## src/rtl/mem_port_arbiter_if.sv

```systemverilog
// Signal bundle between the fetch/load-store requesters, the shared memory and the arbiter.
// slave is the arbiter's view; master is the view of whatever surrounds it (core + memory).
interface mem_port_arbiter_if #(
    parameter int ADDR_W = 32,
    parameter int DATA_W = 32
);
    logic              i_req;
    logic [ADDR_W-1:0] i_addr;
    logic              i_ready;
    logic              i_rvalid;
    logic [DATA_W-1:0] i_rdata;
    logic              i_err;

    logic              d_req;
    logic              d_we;
    logic [ADDR_W-1:0] d_addr;
    logic [DATA_W-1:0] d_wdata;
    logic              d_ready;
    logic              d_rvalid;
    logic [DATA_W-1:0] d_rdata;
    logic              d_err;

    logic              mem_req;
    logic              mem_we;
    logic [ADDR_W-1:0] mem_addr;
    logic [DATA_W-1:0] mem_wdata;
    logic              mem_ack;
    logic [DATA_W-1:0] mem_rdata;

    logic [1:0]        dbg_state;

    modport slave (
        input  i_req, i_addr,
        output i_ready, i_rvalid, i_rdata, i_err,
        input  d_req, d_we, d_addr, d_wdata,
        output d_ready, d_rvalid, d_rdata, d_err,
        output mem_req, mem_we, mem_addr, mem_wdata,
        input  mem_ack, mem_rdata,
        output dbg_state
    );

    modport master (
        output i_req, i_addr,
        input  i_ready, i_rvalid, i_rdata, i_err,
        output d_req, d_we, d_addr, d_wdata,
        input  d_ready, d_rvalid, d_rdata, d_err,
        input  mem_req, mem_we, mem_addr, mem_wdata,
        output mem_ack, mem_rdata,
        input  dbg_state
    );
endinterface

```

## src/rtl/mem_port_arbiter.sv

```systemverilog
// Round-robin arbiter sharing one memory port between instruction fetch (I) and load/store (D),
// one transaction in flight, with a watchdog that turns a missing mem_ack into an error response.
module mem_port_arbiter #(
    parameter int ADDR_W  = 32,
    parameter int DATA_W  = 32,
    parameter int TIMEOUT = 16
) (
    input logic clk,
    input logic rst,
    mem_port_arbiter_if.slave bus
);
    // Handshake: a request is taken only in the cycle its ready is high (IDLE, rst low); the
    // response is a single-cycle rvalid strobe with rdata/err, issued in RESP to the owner.
    typedef enum logic [1:0] {
        IDLE = 2'd0,
        BUSY = 2'd1,
        RESP = 2'd2
    } state_t;

    localparam logic [7:0] CNT_LAST = 8'(TIMEOUT - 1);

    state_t            state;
    state_t            state_next;
    logic              last_grant;
    logic              owner;
    logic              we_q;
    logic [ADDR_W-1:0] addr_q;
    logic [DATA_W-1:0] wdata_q;
    logic [DATA_W-1:0] rdata_q;
    logic              err_q;
    logic [7:0]        cnt;
    logic              grant_i;
    logic              grant_d;
    logic              busy;
    logic              resp_i;
    logic              resp_d;

    always_ff @(posedge clk) begin
        if (rst) state <= IDLE;
        else     state <= state_next;
    end

    always_comb begin
        state_next = state;
        grant_i    = 1'b0;
        grant_d    = 1'b0;
        case (state)
            IDLE: begin
                if (!rst) begin
                    // On a tie the requester that did not win last time goes next.
                    if (bus.i_req && (!bus.d_req || last_grant)) grant_i = 1'b1;
                    else if (bus.d_req)                          grant_d = 1'b1;
                end
                if (grant_i || grant_d) state_next = BUSY;
            end
            BUSY: begin
                if (bus.mem_ack || cnt == CNT_LAST) state_next = RESP;
            end
            RESP:    state_next = IDLE;
            default: state_next = IDLE;
        endcase
    end

    always_ff @(posedge clk) begin
        if (rst) begin
            last_grant <= 1'b1;
            owner      <= 1'b0;
            we_q       <= 1'b0;
            addr_q     <= '0;
            wdata_q    <= '0;
            rdata_q    <= '0;
            err_q      <= 1'b0;
            cnt        <= 8'd0;
        end else begin
            case (state)
                IDLE: begin
                    if (grant_i) begin
                        owner      <= 1'b0;
                        last_grant <= 1'b0;
                        we_q       <= 1'b0;
                        addr_q     <= bus.i_addr;
                        wdata_q    <= '0;
                        cnt        <= 8'd0;
                    end else if (grant_d) begin
                        owner      <= 1'b1;
                        last_grant <= 1'b1;
                        we_q       <= bus.d_we;
                        addr_q     <= bus.d_addr;
                        wdata_q    <= bus.d_wdata;
                        cnt        <= 8'd0;
                    end
                end
                BUSY: begin
                    // An ack arriving on the timeout cycle still completes normally.
                    if (bus.mem_ack) begin
                        rdata_q <= we_q ? '0 : bus.mem_rdata;
                        err_q   <= 1'b0;
                    end else if (cnt == CNT_LAST) begin
                        rdata_q <= '0;
                        err_q   <= 1'b1;
                    end else begin
                        cnt <= cnt + 8'd1;
                    end
                end
                default: ;
            endcase
        end
    end

    assign busy   = (state == BUSY);
    assign resp_i = (state == RESP) && !owner;
    assign resp_d = (state == RESP) && owner;

    assign bus.i_ready   = grant_i;
    assign bus.d_ready   = grant_d;
    assign bus.mem_req   = busy;
    assign bus.mem_we    = busy & we_q;
    assign bus.mem_addr  = busy ? addr_q : '0;
    assign bus.mem_wdata = busy ? wdata_q : '0;

    assign bus.i_rvalid  = resp_i;
    assign bus.i_rdata   = resp_i ? rdata_q : '0;
    assign bus.i_err     = resp_i & err_q;
    assign bus.d_rvalid  = resp_d;
    assign bus.d_rdata   = resp_d ? rdata_q : '0;
    assign bus.d_err     = resp_d & err_q;

    assign bus.dbg_state = state;
endmodule

```

## src/flat_wrapper.sv

```systemverilog
// flat-port wrapper written by rule: the top's interface ports become plain ports
module mem_port_arbiter_flat 
#(
    parameter int ADDR_W  = 32,
    parameter int DATA_W  = 32,
    parameter int TIMEOUT = 16
)
  (clk, rst, bus_i_req, bus_i_addr, bus_i_ready, bus_i_rvalid, bus_i_rdata, bus_i_err, bus_d_req, bus_d_we, bus_d_addr, bus_d_wdata, bus_d_ready, bus_d_rvalid, bus_d_rdata, bus_d_err, bus_mem_req, bus_mem_we, bus_mem_addr, bus_mem_wdata, bus_mem_ack, bus_mem_rdata, bus_dbg_state);
  mem_port_arbiter_if #(.ADDR_W(ADDR_W), .DATA_W(DATA_W)) bus_i ();
  input logic clk;
  input logic rst;
  input wire logic [$bits(bus_i.i_req)-1:0] bus_i_req;
  input wire logic [$bits(bus_i.i_addr)-1:0] bus_i_addr;
  output wire logic [$bits(bus_i.i_ready)-1:0] bus_i_ready;
  output wire logic [$bits(bus_i.i_rvalid)-1:0] bus_i_rvalid;
  output wire logic [$bits(bus_i.i_rdata)-1:0] bus_i_rdata;
  output wire logic [$bits(bus_i.i_err)-1:0] bus_i_err;
  input wire logic [$bits(bus_i.d_req)-1:0] bus_d_req;
  input wire logic [$bits(bus_i.d_we)-1:0] bus_d_we;
  input wire logic [$bits(bus_i.d_addr)-1:0] bus_d_addr;
  input wire logic [$bits(bus_i.d_wdata)-1:0] bus_d_wdata;
  output wire logic [$bits(bus_i.d_ready)-1:0] bus_d_ready;
  output wire logic [$bits(bus_i.d_rvalid)-1:0] bus_d_rvalid;
  output wire logic [$bits(bus_i.d_rdata)-1:0] bus_d_rdata;
  output wire logic [$bits(bus_i.d_err)-1:0] bus_d_err;
  output wire logic [$bits(bus_i.mem_req)-1:0] bus_mem_req;
  output wire logic [$bits(bus_i.mem_we)-1:0] bus_mem_we;
  output wire logic [$bits(bus_i.mem_addr)-1:0] bus_mem_addr;
  output wire logic [$bits(bus_i.mem_wdata)-1:0] bus_mem_wdata;
  input wire logic [$bits(bus_i.mem_ack)-1:0] bus_mem_ack;
  input wire logic [$bits(bus_i.mem_rdata)-1:0] bus_mem_rdata;
  output wire logic [$bits(bus_i.dbg_state)-1:0] bus_dbg_state;
  assign bus_i.i_req = bus_i_req;
  assign bus_i.i_addr = bus_i_addr;
  assign bus_i_ready = bus_i.i_ready;
  assign bus_i_rvalid = bus_i.i_rvalid;
  assign bus_i_rdata = bus_i.i_rdata;
  assign bus_i_err = bus_i.i_err;
  assign bus_i.d_req = bus_d_req;
  assign bus_i.d_we = bus_d_we;
  assign bus_i.d_addr = bus_d_addr;
  assign bus_i.d_wdata = bus_d_wdata;
  assign bus_d_ready = bus_i.d_ready;
  assign bus_d_rvalid = bus_i.d_rvalid;
  assign bus_d_rdata = bus_i.d_rdata;
  assign bus_d_err = bus_i.d_err;
  assign bus_mem_req = bus_i.mem_req;
  assign bus_mem_we = bus_i.mem_we;
  assign bus_mem_addr = bus_i.mem_addr;
  assign bus_mem_wdata = bus_i.mem_wdata;
  assign bus_i.mem_ack = bus_mem_ack;
  assign bus_i.mem_rdata = bus_mem_rdata;
  assign bus_dbg_state = bus_i.dbg_state;
  mem_port_arbiter #(.ADDR_W(ADDR_W), .DATA_W(DATA_W), .TIMEOUT(TIMEOUT)) u_core (.clk(clk), .rst(rst), .bus(bus_i));
endmodule
```

## config.mk

```make
export PLATFORM = ihp-sg13g2
export DESIGN_NAME = mem_port_arbiter_flat
export DESIGN_NICKNAME = d
export VERILOG_FILES = /design/src/rtl/mem_port_arbiter_if.sv /design/src/rtl/mem_port_arbiter.sv /design/src/flat_wrapper.sv
export SDC_FILE = /design/constraint.sdc
export NUM_CORES = 1
export LEC_CHECK = 0
export ABC_AREA = 1
export BUFFER_PORTS_ARGS = -buffer_cell sg13g2_buf_2
export CAP_MARGIN = 20
export CORE_MARGIN = 20
export CORE_UTILIZATION = 35
export DETAILED_ROUTE_END_ITERATION = 10
export SLEW_MARGIN = 15
export SYNTH_ARGS = -nofsm -noshare
export SYNTH_HDL_FRONTEND = slang
export SYNTH_SLANG_ARGS = --single-unit
```

## constraint.sdc

```tcl
create_clock -name clk -period 3.61 [get_ports clk]
set_clock_uncertainty 0.05 [all_clocks]
set_input_delay 0.722 -clock clk [delete_from_list [all_inputs] [get_ports clk]]
set_output_delay 0.722 -clock clk [all_outputs]
set_load 0.02 [all_outputs]
```

# ---- Yosys cells after proc, flatten, opt, wreduce, memory -nomap -nowiden
# Index checks and enable logic that the tools add are counted.
dict set report word_totals {
  inputBits 134
  output_inout_bits 138
  word_cells 71
  reg_bits 110
}
dict set report classes {
  bitwise 3
  n_addsub 1
  n_reduce_logical 16
  n_mux 34
  eq_ne 8
}
# op count
set ops {}
lappend ops {{$mux W32} 11}
lappend ops {{$mux W8} 4}
lappend ops {{$pmux W8 S2} 1}
lappend ops {{$mux W1} 15}
lappend ops {{$add A8 B1 Y8 const B} 1}
lappend ops {{$eq A8 B4 Y1 const B} 1}
lappend ops {{$ne A2 B2 Y1 const B} 3}
lappend ops {{$reduce_and A2 Y1} 3}
lappend ops {{$reduce_bool A2 Y1} 3}
lappend ops {{$mux W2} 2}
lappend ops {{$pmux W2 S2} 1}
lappend ops {{$reduce_and A4 Y1} 1}
lappend ops {{$and A1 B1 Y1} 3}
lappend ops {{$logic_and A1 B1 Y1} 3}
lappend ops {{$logic_or A1 B1 Y1} 3}
lappend ops {{$ne A3 B3 Y1 const B} 1}
lappend ops {{$eq A2 B1 Y1 const B} 1}
lappend ops {{$eq A2 B2 Y1 const B} 1}
lappend ops {{$logic_not A1 Y1} 2}
lappend ops {{$logic_not A2 Y1} 1}
lappend ops {{$ne A2 B1 Y1 const B} 1}

# ---- Depth between registers and ports, before layout
# Gate-level depths: netlist (run 1).
dict set report logic_depth {
  ltp_word 10
  ltp_mapped 13
  ltp_nobuf 10
}

# ---- Worst setup path after synthesis (run 1)
# Ideal clock, no wire load.
dict set report synth_timing {
  path_kind {input-to-output}
  startpoint {in rst}
  endpoint {out bus_i_ready}
  arrival_ns 1.263
  path_slack_ns 1.575
  stages 6
  required_ns 2.838
  path_buffers 3
  path_cell_list {buf_8 > inv_8 > nand3_1 > nor2_1 > buf_2 > buf_1}
}
dict set report synth_via {
  elab_chain_len 3
}
# element line_no
set synth_rtl {}
lappend synth_rtl {{from (decl)} flat_wrapper.sv:11} ;# input logic rst;
lappend synth_rtl {{$mux W1} mem_port_arbiter.sv:49} ;# if (!rst) begin
lappend synth_rtl {{$mux W1 (2 in series)} mem_port_arbiter.sv:47} ;# case (state)
lappend synth_rtl {{to (decl)} flat_wrapper.sv:14} ;# output wire logic [$bits(bus_i.i_ready)-1:0] bus_i_ready;
# No other way between the ends. The select of a mux whose other input is x is not followed.

# ---- Final worst setup path (run 1)
dict set report layout_timing {
  startpoint {reg u_core.state[0] (netlist: u_core.bus.dbg_state[0])}
  endpoint {out bus_mem_wdata[20]}
}
dict set report layout_via {
  elab_chain_len 2
}
# element line_no
set layout_rtl {}
lappend layout_rtl {{from (decl)} mem_port_arbiter.sv:22} ;# state_t state;
lappend layout_rtl {{from (signal assigned)} mem_port_arbiter.sv:40} ;# else state <= state_next;
lappend layout_rtl {{$eq A2 B1 Y1} mem_port_arbiter.sv:110} ;# assign busy = (state == BUSY);
lappend layout_rtl {{$mux W32} mem_port_arbiter.sv:119} ;# assign bus.mem_wdata = busy ? wdata_q : '0;
lappend layout_rtl {{to (decl)} flat_wrapper.sv:29} ;# output wire logic [$bits(bus_i.mem_wdata)-1:0] bus_mem_wdata;
# No other way between the ends.

==> results.cfg, run 1 <==
[critical_path]
crit_chain = inv_1 > nor2_2 > inv_1 > buf_1 > buf_1 > buf_1 > buf_1 > nor2b_1 > buf_2
cp_top_family = buffers and inverters
cp_num_buf_inv = 7
cp.arrival_ns = 1.66
slowest_delay_ns = 0.19
critPathKind = reg2out
crit_path_max_fanout = 8
cp-start-kind = flip-flop
cp_slowest_cell = buf_1
worst_path_most_repeated_cell = buf_1
cp-end-kind = output pin
r2r_cells = 11
crit_required_ns = 2.84
crit_cells = 9

[final_layout]
nNetsFinal = 1294
fillers = 1814
drive_gt1_frac = 0.266
area_delta_synth_final_pct = 36.6
insertedDiodeCount = 0

[grt]
grt_max_degree = 17
grt_pass1_wl_um = 41500
grt.overflow.total = 0
track_usage = 0.0788
grt_pass1_vias = 6132
grt_antenna_before_repair = 0

[detailed_routing]
firstDrtPassIters = 4
wl_metal2_um = 14300
drc = 0
highest_layer = Metal4
drt_iter0_markers = 178
ant_nets = 0
wl_per_cell_um = 24.0
viasPerCell = 4.96
wl_metal3_um = 13400
wl_metal4_um = 126
wl_um = 27800
vias = 5756

[sta]
tns_ns = 0
rsz0062_at_grt = false
worst-slew-pin-transition_ns = 0.244
fmax_mhz = 411
period_share = 0.674
maxSlewViolCount = 0
hold_violations = 0
post-route-min-period_ns = 2.43
max_slew_margin = 0.903
finalSetupViolations = 0
drv_fanout = 1

[floorplan]
dieArea_mm2 = 0.0465
initial_core_util = 0.363
rows = 45
io-pin-count = 272
tapCellCount = 0
die_w_um = 216
fp.dieH_um = 216
design.core.area_mm2 = 0.0298

[synthesis]
netlist.area_leader.share = 0.499
ys_ff_latch = 110
seq_area_frac_synth = 0.499
avgSynthCellArea_um2 = 14.7
synthTopCellsByArea = dfrbpq_1, nor2_1, nor2b_1
synth.most_common_cell = nor2_1
synth_area_mm2 = 0.0108
yosysTopAreaCell = dfrbpq_1
synth-warning-count = 1
synthDistinctLibCells = 26
synthFlopType = dfrbpq_1
syn_inst = 737
synth_common_cells = nor2_1, dfrbpq_1, nor2b_1, a21oi_1, inv_1

[flow_run]
drv_cap = 0

[run_status]
violations = max-fanout violations
status = complete, but fails checks

[clock_tree]
cts_buffers = 17
clk_pin_slew_ns = 0.03
cts_hold_buf = 0
ctsResizeCount = 0
h-tree-depth = 4
clk_path_buf_depth = 2
clock_latency_ns = 0.30
root_buffer = buf_8
clkSinkCount = 110
cts_setup_buffers = 0
tritoncts = built

[power_and_ir_drop]
p_leak_nw = 1010
p_sw_uw = 531
power_density_mw_per_mm2 = 207
ir_drop_v = 0.00282
p_int_mw = 2.52
p_seq_frac = 0.574
power_mw = 3.05
p_sw_frac = 0.174
combPwrFrac = 0.096
p_clk_frac = 0.330

[placement]
numPortBuffers = 271
place_congestion = 0.592
place_hpwl_um = 23300

[worst_hold_path]
whs_path_depth = 2
hp-class = reg2reg
power groups by stage:
stage | clock network [mW] | logic [mW] | registers, mW
finish | 1.01 | 0.293 | 1.75
floorplan | 0 | 0.202 | 1.76
CTS | 1.04 | 0.293 | 1.75
global route | 1.08 | 0.329 | 1.76
detailed placement | 0 | 0.292 | 1.77
global placement | 0 | 0.288 | 1.77
sequential cells by signal, summed over array words and instances (netlist names):
register / cells
u_core.wdata_q: 32
u_core.owner: 1
u_core.bus.dbg_state: 2
u_core.cnt: 8
u_core.err_q: 1
u_core.rdata_q: 32
u_core.addr_q: 32
u_core.last_grant: 1
u_core.we_q: 1
worst register-to-register path: cells and delay by family, from the launching register on:
kind                   cells  stage delay, ns
AO/OA/AOI/OAI              1            0.10
AND/OR/NAND/NOR            4            0.41
buffers and inverters      6            0.91
flip-flops                 1            0.20
cells by family (layout without fill, tap and decap cells):
group | Yosys count | after routing | synth area share
buffers and inverters | 119 | 433 | 0.0942
AO/OA/AOI/OAI | 172 | 172 | 0.151
other | 1 | 110 | 0.000671
AND/OR/NAND/NOR | 335 | 335 | 0.256
flip-flops | 110 | 110 | 0.499
metrics by stage:
| stage | hold WS, ns | worst slack [ns] | area [µm²] | instances | util |
|---|---|---|---|---|---|
| finish | 0.242 | 1.18 | 14800 | 1160 | 0.496 |
| global route | 0.271 | 0.986 | 14800 | 1160 | 0.496 |
| CTS | 0.245 | 1.11 | 14800 | 1160 | 0.496 |
| detailed placement | 0.237 | 1.22 | 14000 | 1141 | 0.470 |
| global placement | 0.233 | 1.26 | 14000 | 1141 | 0.470 |
| floorplan | 0.218 | 1.57 | 11600 | 846 | - |
final cells by class:
| type | instances | area (µm²) | area share |
|---|---|---|---|
| clock buffers | 17 | 749 | 0.0507 |
| clock inverters | 2 | 10.9 | 0.000737 |
| inverters | 60 | 359 | 0.0243 |
| multi-input cells | 507 | 4400 | 0.298 |
| flip-flops and latches | 110 | 5390 | 0.365 |
| tie cells | 110 | 798 | 0.0541 |
| repair buffers | 354 | 3060 | 0.208 |
cell usage in the layout, fill, tap and decap left out, drive strengths merged:
| cell | count |
|---|---|
| nor2 | 139 |
| nor3 | 5 |
| nor2b | 105 |
| inv | 62 |
| nand2b | 2 |
| o21ai | 50 |
| nand3 | 7 |
| nand2 | 58 |
| buf | 371 |
| nand4 | 19 |
| dfrbpq | 110 |
| a22oi | 33 |
| a21oi | 89 |
| tiehi | 110 |
worst paths after layout:
path                                         startpoint                 to  slack, ns
worst min-delay path                  u_core.addr_q[11]  u_core.addr_q[11]       0.24
worst max register to register  u_core.bus.dbg_state[1]  u_core.wdata_q[7]       1.79
worst max-delay path            u_core.bus.dbg_state[0]  bus_mem_wdata[20]       1.18
worst min register to register        u_core.addr_q[11]  u_core.addr_q[11]       0.24
metal layers:
layer | GRT usage | up-vias
Metal1 | - | 3216
Metal2 | 0.180 | 2499
Metal3 | 0.139 | 41
Metal4 | 0 | 0
Metal5 | 0 | -
No activity file was read; power rests on OpenSTA's default activity.
==> run 2, diff against run 1 <==
- clock period: 3.61 -> 2.4 ns (I/O delays scaled with it)
==> results.cfg, run 2 (synthesis results as in run 1) <==
[critical_path]
slowest_delay_ns = 0.19
r2r-end = u_core.wdata_q[6]
cp.arrival_ns = 1.42
critPathKind = reg2out
crit_chain = inv_1 > nor2_2 > inv_1 > buf_4 > buf_1 > buf_1 > nor2b_1 > buf_2
cp_top_family = buffers and inverters
cp-end-kind = output pin
worstReg2RegStart = u_core.bus.dbg_state[0]
cp-start-kind = flip-flop
crit_path_max_fanout = 8
rrSetupSlack_ns = 0.77
crit_required_ns = 1.87
cp_num_buf_inv = 6
cp_slowest_cell = dfrbpq_1
r2r_cells = 11

[final_layout]
fillers = 1842
layout_commonest_cell = buf_2
area_delta_synth_final_pct = 36.7
nNetsFinal = 1294
drive_gt1_frac = 0.266
layout_common_cells = buf_2, nor2_1, dfrbpq_1, tiehi, nor2b_1
reg.largest.list = u_core.addr_q: 32 flops, u_core.rdata_q: 32 flops, u_core.wdata_q: 32 flops
insertedDiodeCount = 0

[flow_run]
drv_cap = 0

[clock_tree]
clkSinkCount = 110
clock_latency_ns = 0.30
h-tree-depth = 4
tritoncts = built
cts_buffers = 17
cts_setup_buffers = 0
root_buffer = buf_8
ctsResizeCount = 0
cts_hold_buf = 0
clk_path_buf_depth = 2
clk_pin_slew_ns = 0.03

[placement]
numPortBuffers = 271
place_hpwl_um = 23300
place_congestion = 0.592

[detailed_routing]
firstDrtPassIters = 4
ant_nets = 0
wl_per_cell_um = 23.8
vias = 5752
drc = 0
drt_iter0_markers = 209
viasPerCell = 4.96
wl_um = 27600

[power_and_ir_drop]
ir_drop_v = 0.00286
p_leak_nw = 1000
power_mw = 4.59
power_density_mw_per_mm2 = 311

[grt]
grt_max_degree = 17
grt.overflow.total = 0
grt_antenna_before_repair = 0
grt_pass1_wl_um = 41200
grt_pass1_vias = 6129
track_usage = 0.0779

[sta]
fmax_mhz = 513
drv_fanout = 1
post-route-min-period_ns = 1.95
hold_violations = 0
finalSetupViolations = 0
max_slew_margin = 0.885
worst-slew-pin-transition_ns = 0.289
maxSlewViolCount = 0
tns_ns = 0
rsz0062_at_grt = false
period_share = 0.812

[floorplan]
fp.dieH_um = 216
initial_core_util = 0.363
design.core.area_mm2 = 0.0298
io-pin-count = 272
rows = 45
dieArea_mm2 = 0.0465
tapCellCount = 0
die_w_um = 216

[worst_hold_path]
whs_path_depth = 2
hold_path_end = u_core.addr_q[27]
worstHoldStart = u_core.addr_q[27]
hp-class = reg2reg

[run_status]
violations = max-fanout violations
status = complete, but fails checks
## run 2: cell count changes in the layout (fill, tap and decap cells not counted)
| cell | previous run | this run |
|---|---|---|
| buf_4 | 0 | 1 |
| buf_2 | 273 | 272 |
## run 2: cell type report
type	count	area (µm²)	area share
inverters	60	359	0.0243
clock buffers	17	749	0.0507
tie cells	110	798	0.0540
clock inverters	2	10.9	0.000737
repair buffers	354	3070	0.208
flip-flops and latches	110	5390	0.365
multi-input cells	507	4400	0.298
## run 2: worst max path at each step
stage                                  from                end  slack, ns  depth (start not counted)
detailed placement                      rst  u_core.wdata_q[6]       0.42                         12
floorplan                               rst        bus_i_ready       0.85                          6
finish              u_core.bus.dbg_state[0]  bus_mem_wdata[16]       0.45                          8
global placement                        rst  u_core.wdata_q[7]       0.48                         12
CTS                 u_core.bus.dbg_state[0]   bus_mem_wdata[4]       0.39                          8
global route        u_core.bus.dbg_state[0]  bus_mem_wdata[31]       0.24                          8
## run 2: worst register-to-register path: stages (launching register included)
cell      delay [ns]
dfrbpq_1        0.19
inv_1           0.08
nand2b_2        0.09
nor2_2          0.07
nand2_2         0.13
inv_4           0.07
buf_1           0.14
buf_1           0.14
buf_1           0.16
buf_1           0.20
a22oi_1         0.11
nor2_1          0.08
## run 2: report_power, final
group / internal (mW) / switching (mW)
clock network: 1.00 / 0.513
registers: 2.61 / 0.0295
logic: 0.187 / 0.255
## run 2: metrics by stage
stage               instance area [µm²]  hold slack (ns)  instances  setup WS, ns  utilization
floorplan                         11600            0.218        846         0.849            -
global placement                  14000            0.236       1141         0.479        0.470
detailed placement                14000            0.235       1141         0.418        0.470
CTS                               14800            0.244       1160         0.389        0.496
global route                      14800            0.258       1160         0.244        0.496
finish                            14800            0.242       1160         0.451        0.496
## run 2: layer usage
metal | vias to the layer above | wire length, µm | track usage
Metal5 | - | 0 | 0
Metal4 | 0 | 233 | 0
Metal3 | 48 | 13400 | 0.139
Metal2 | 2494 | 13900 | 0.176
Metal1 | 3210 | - | -
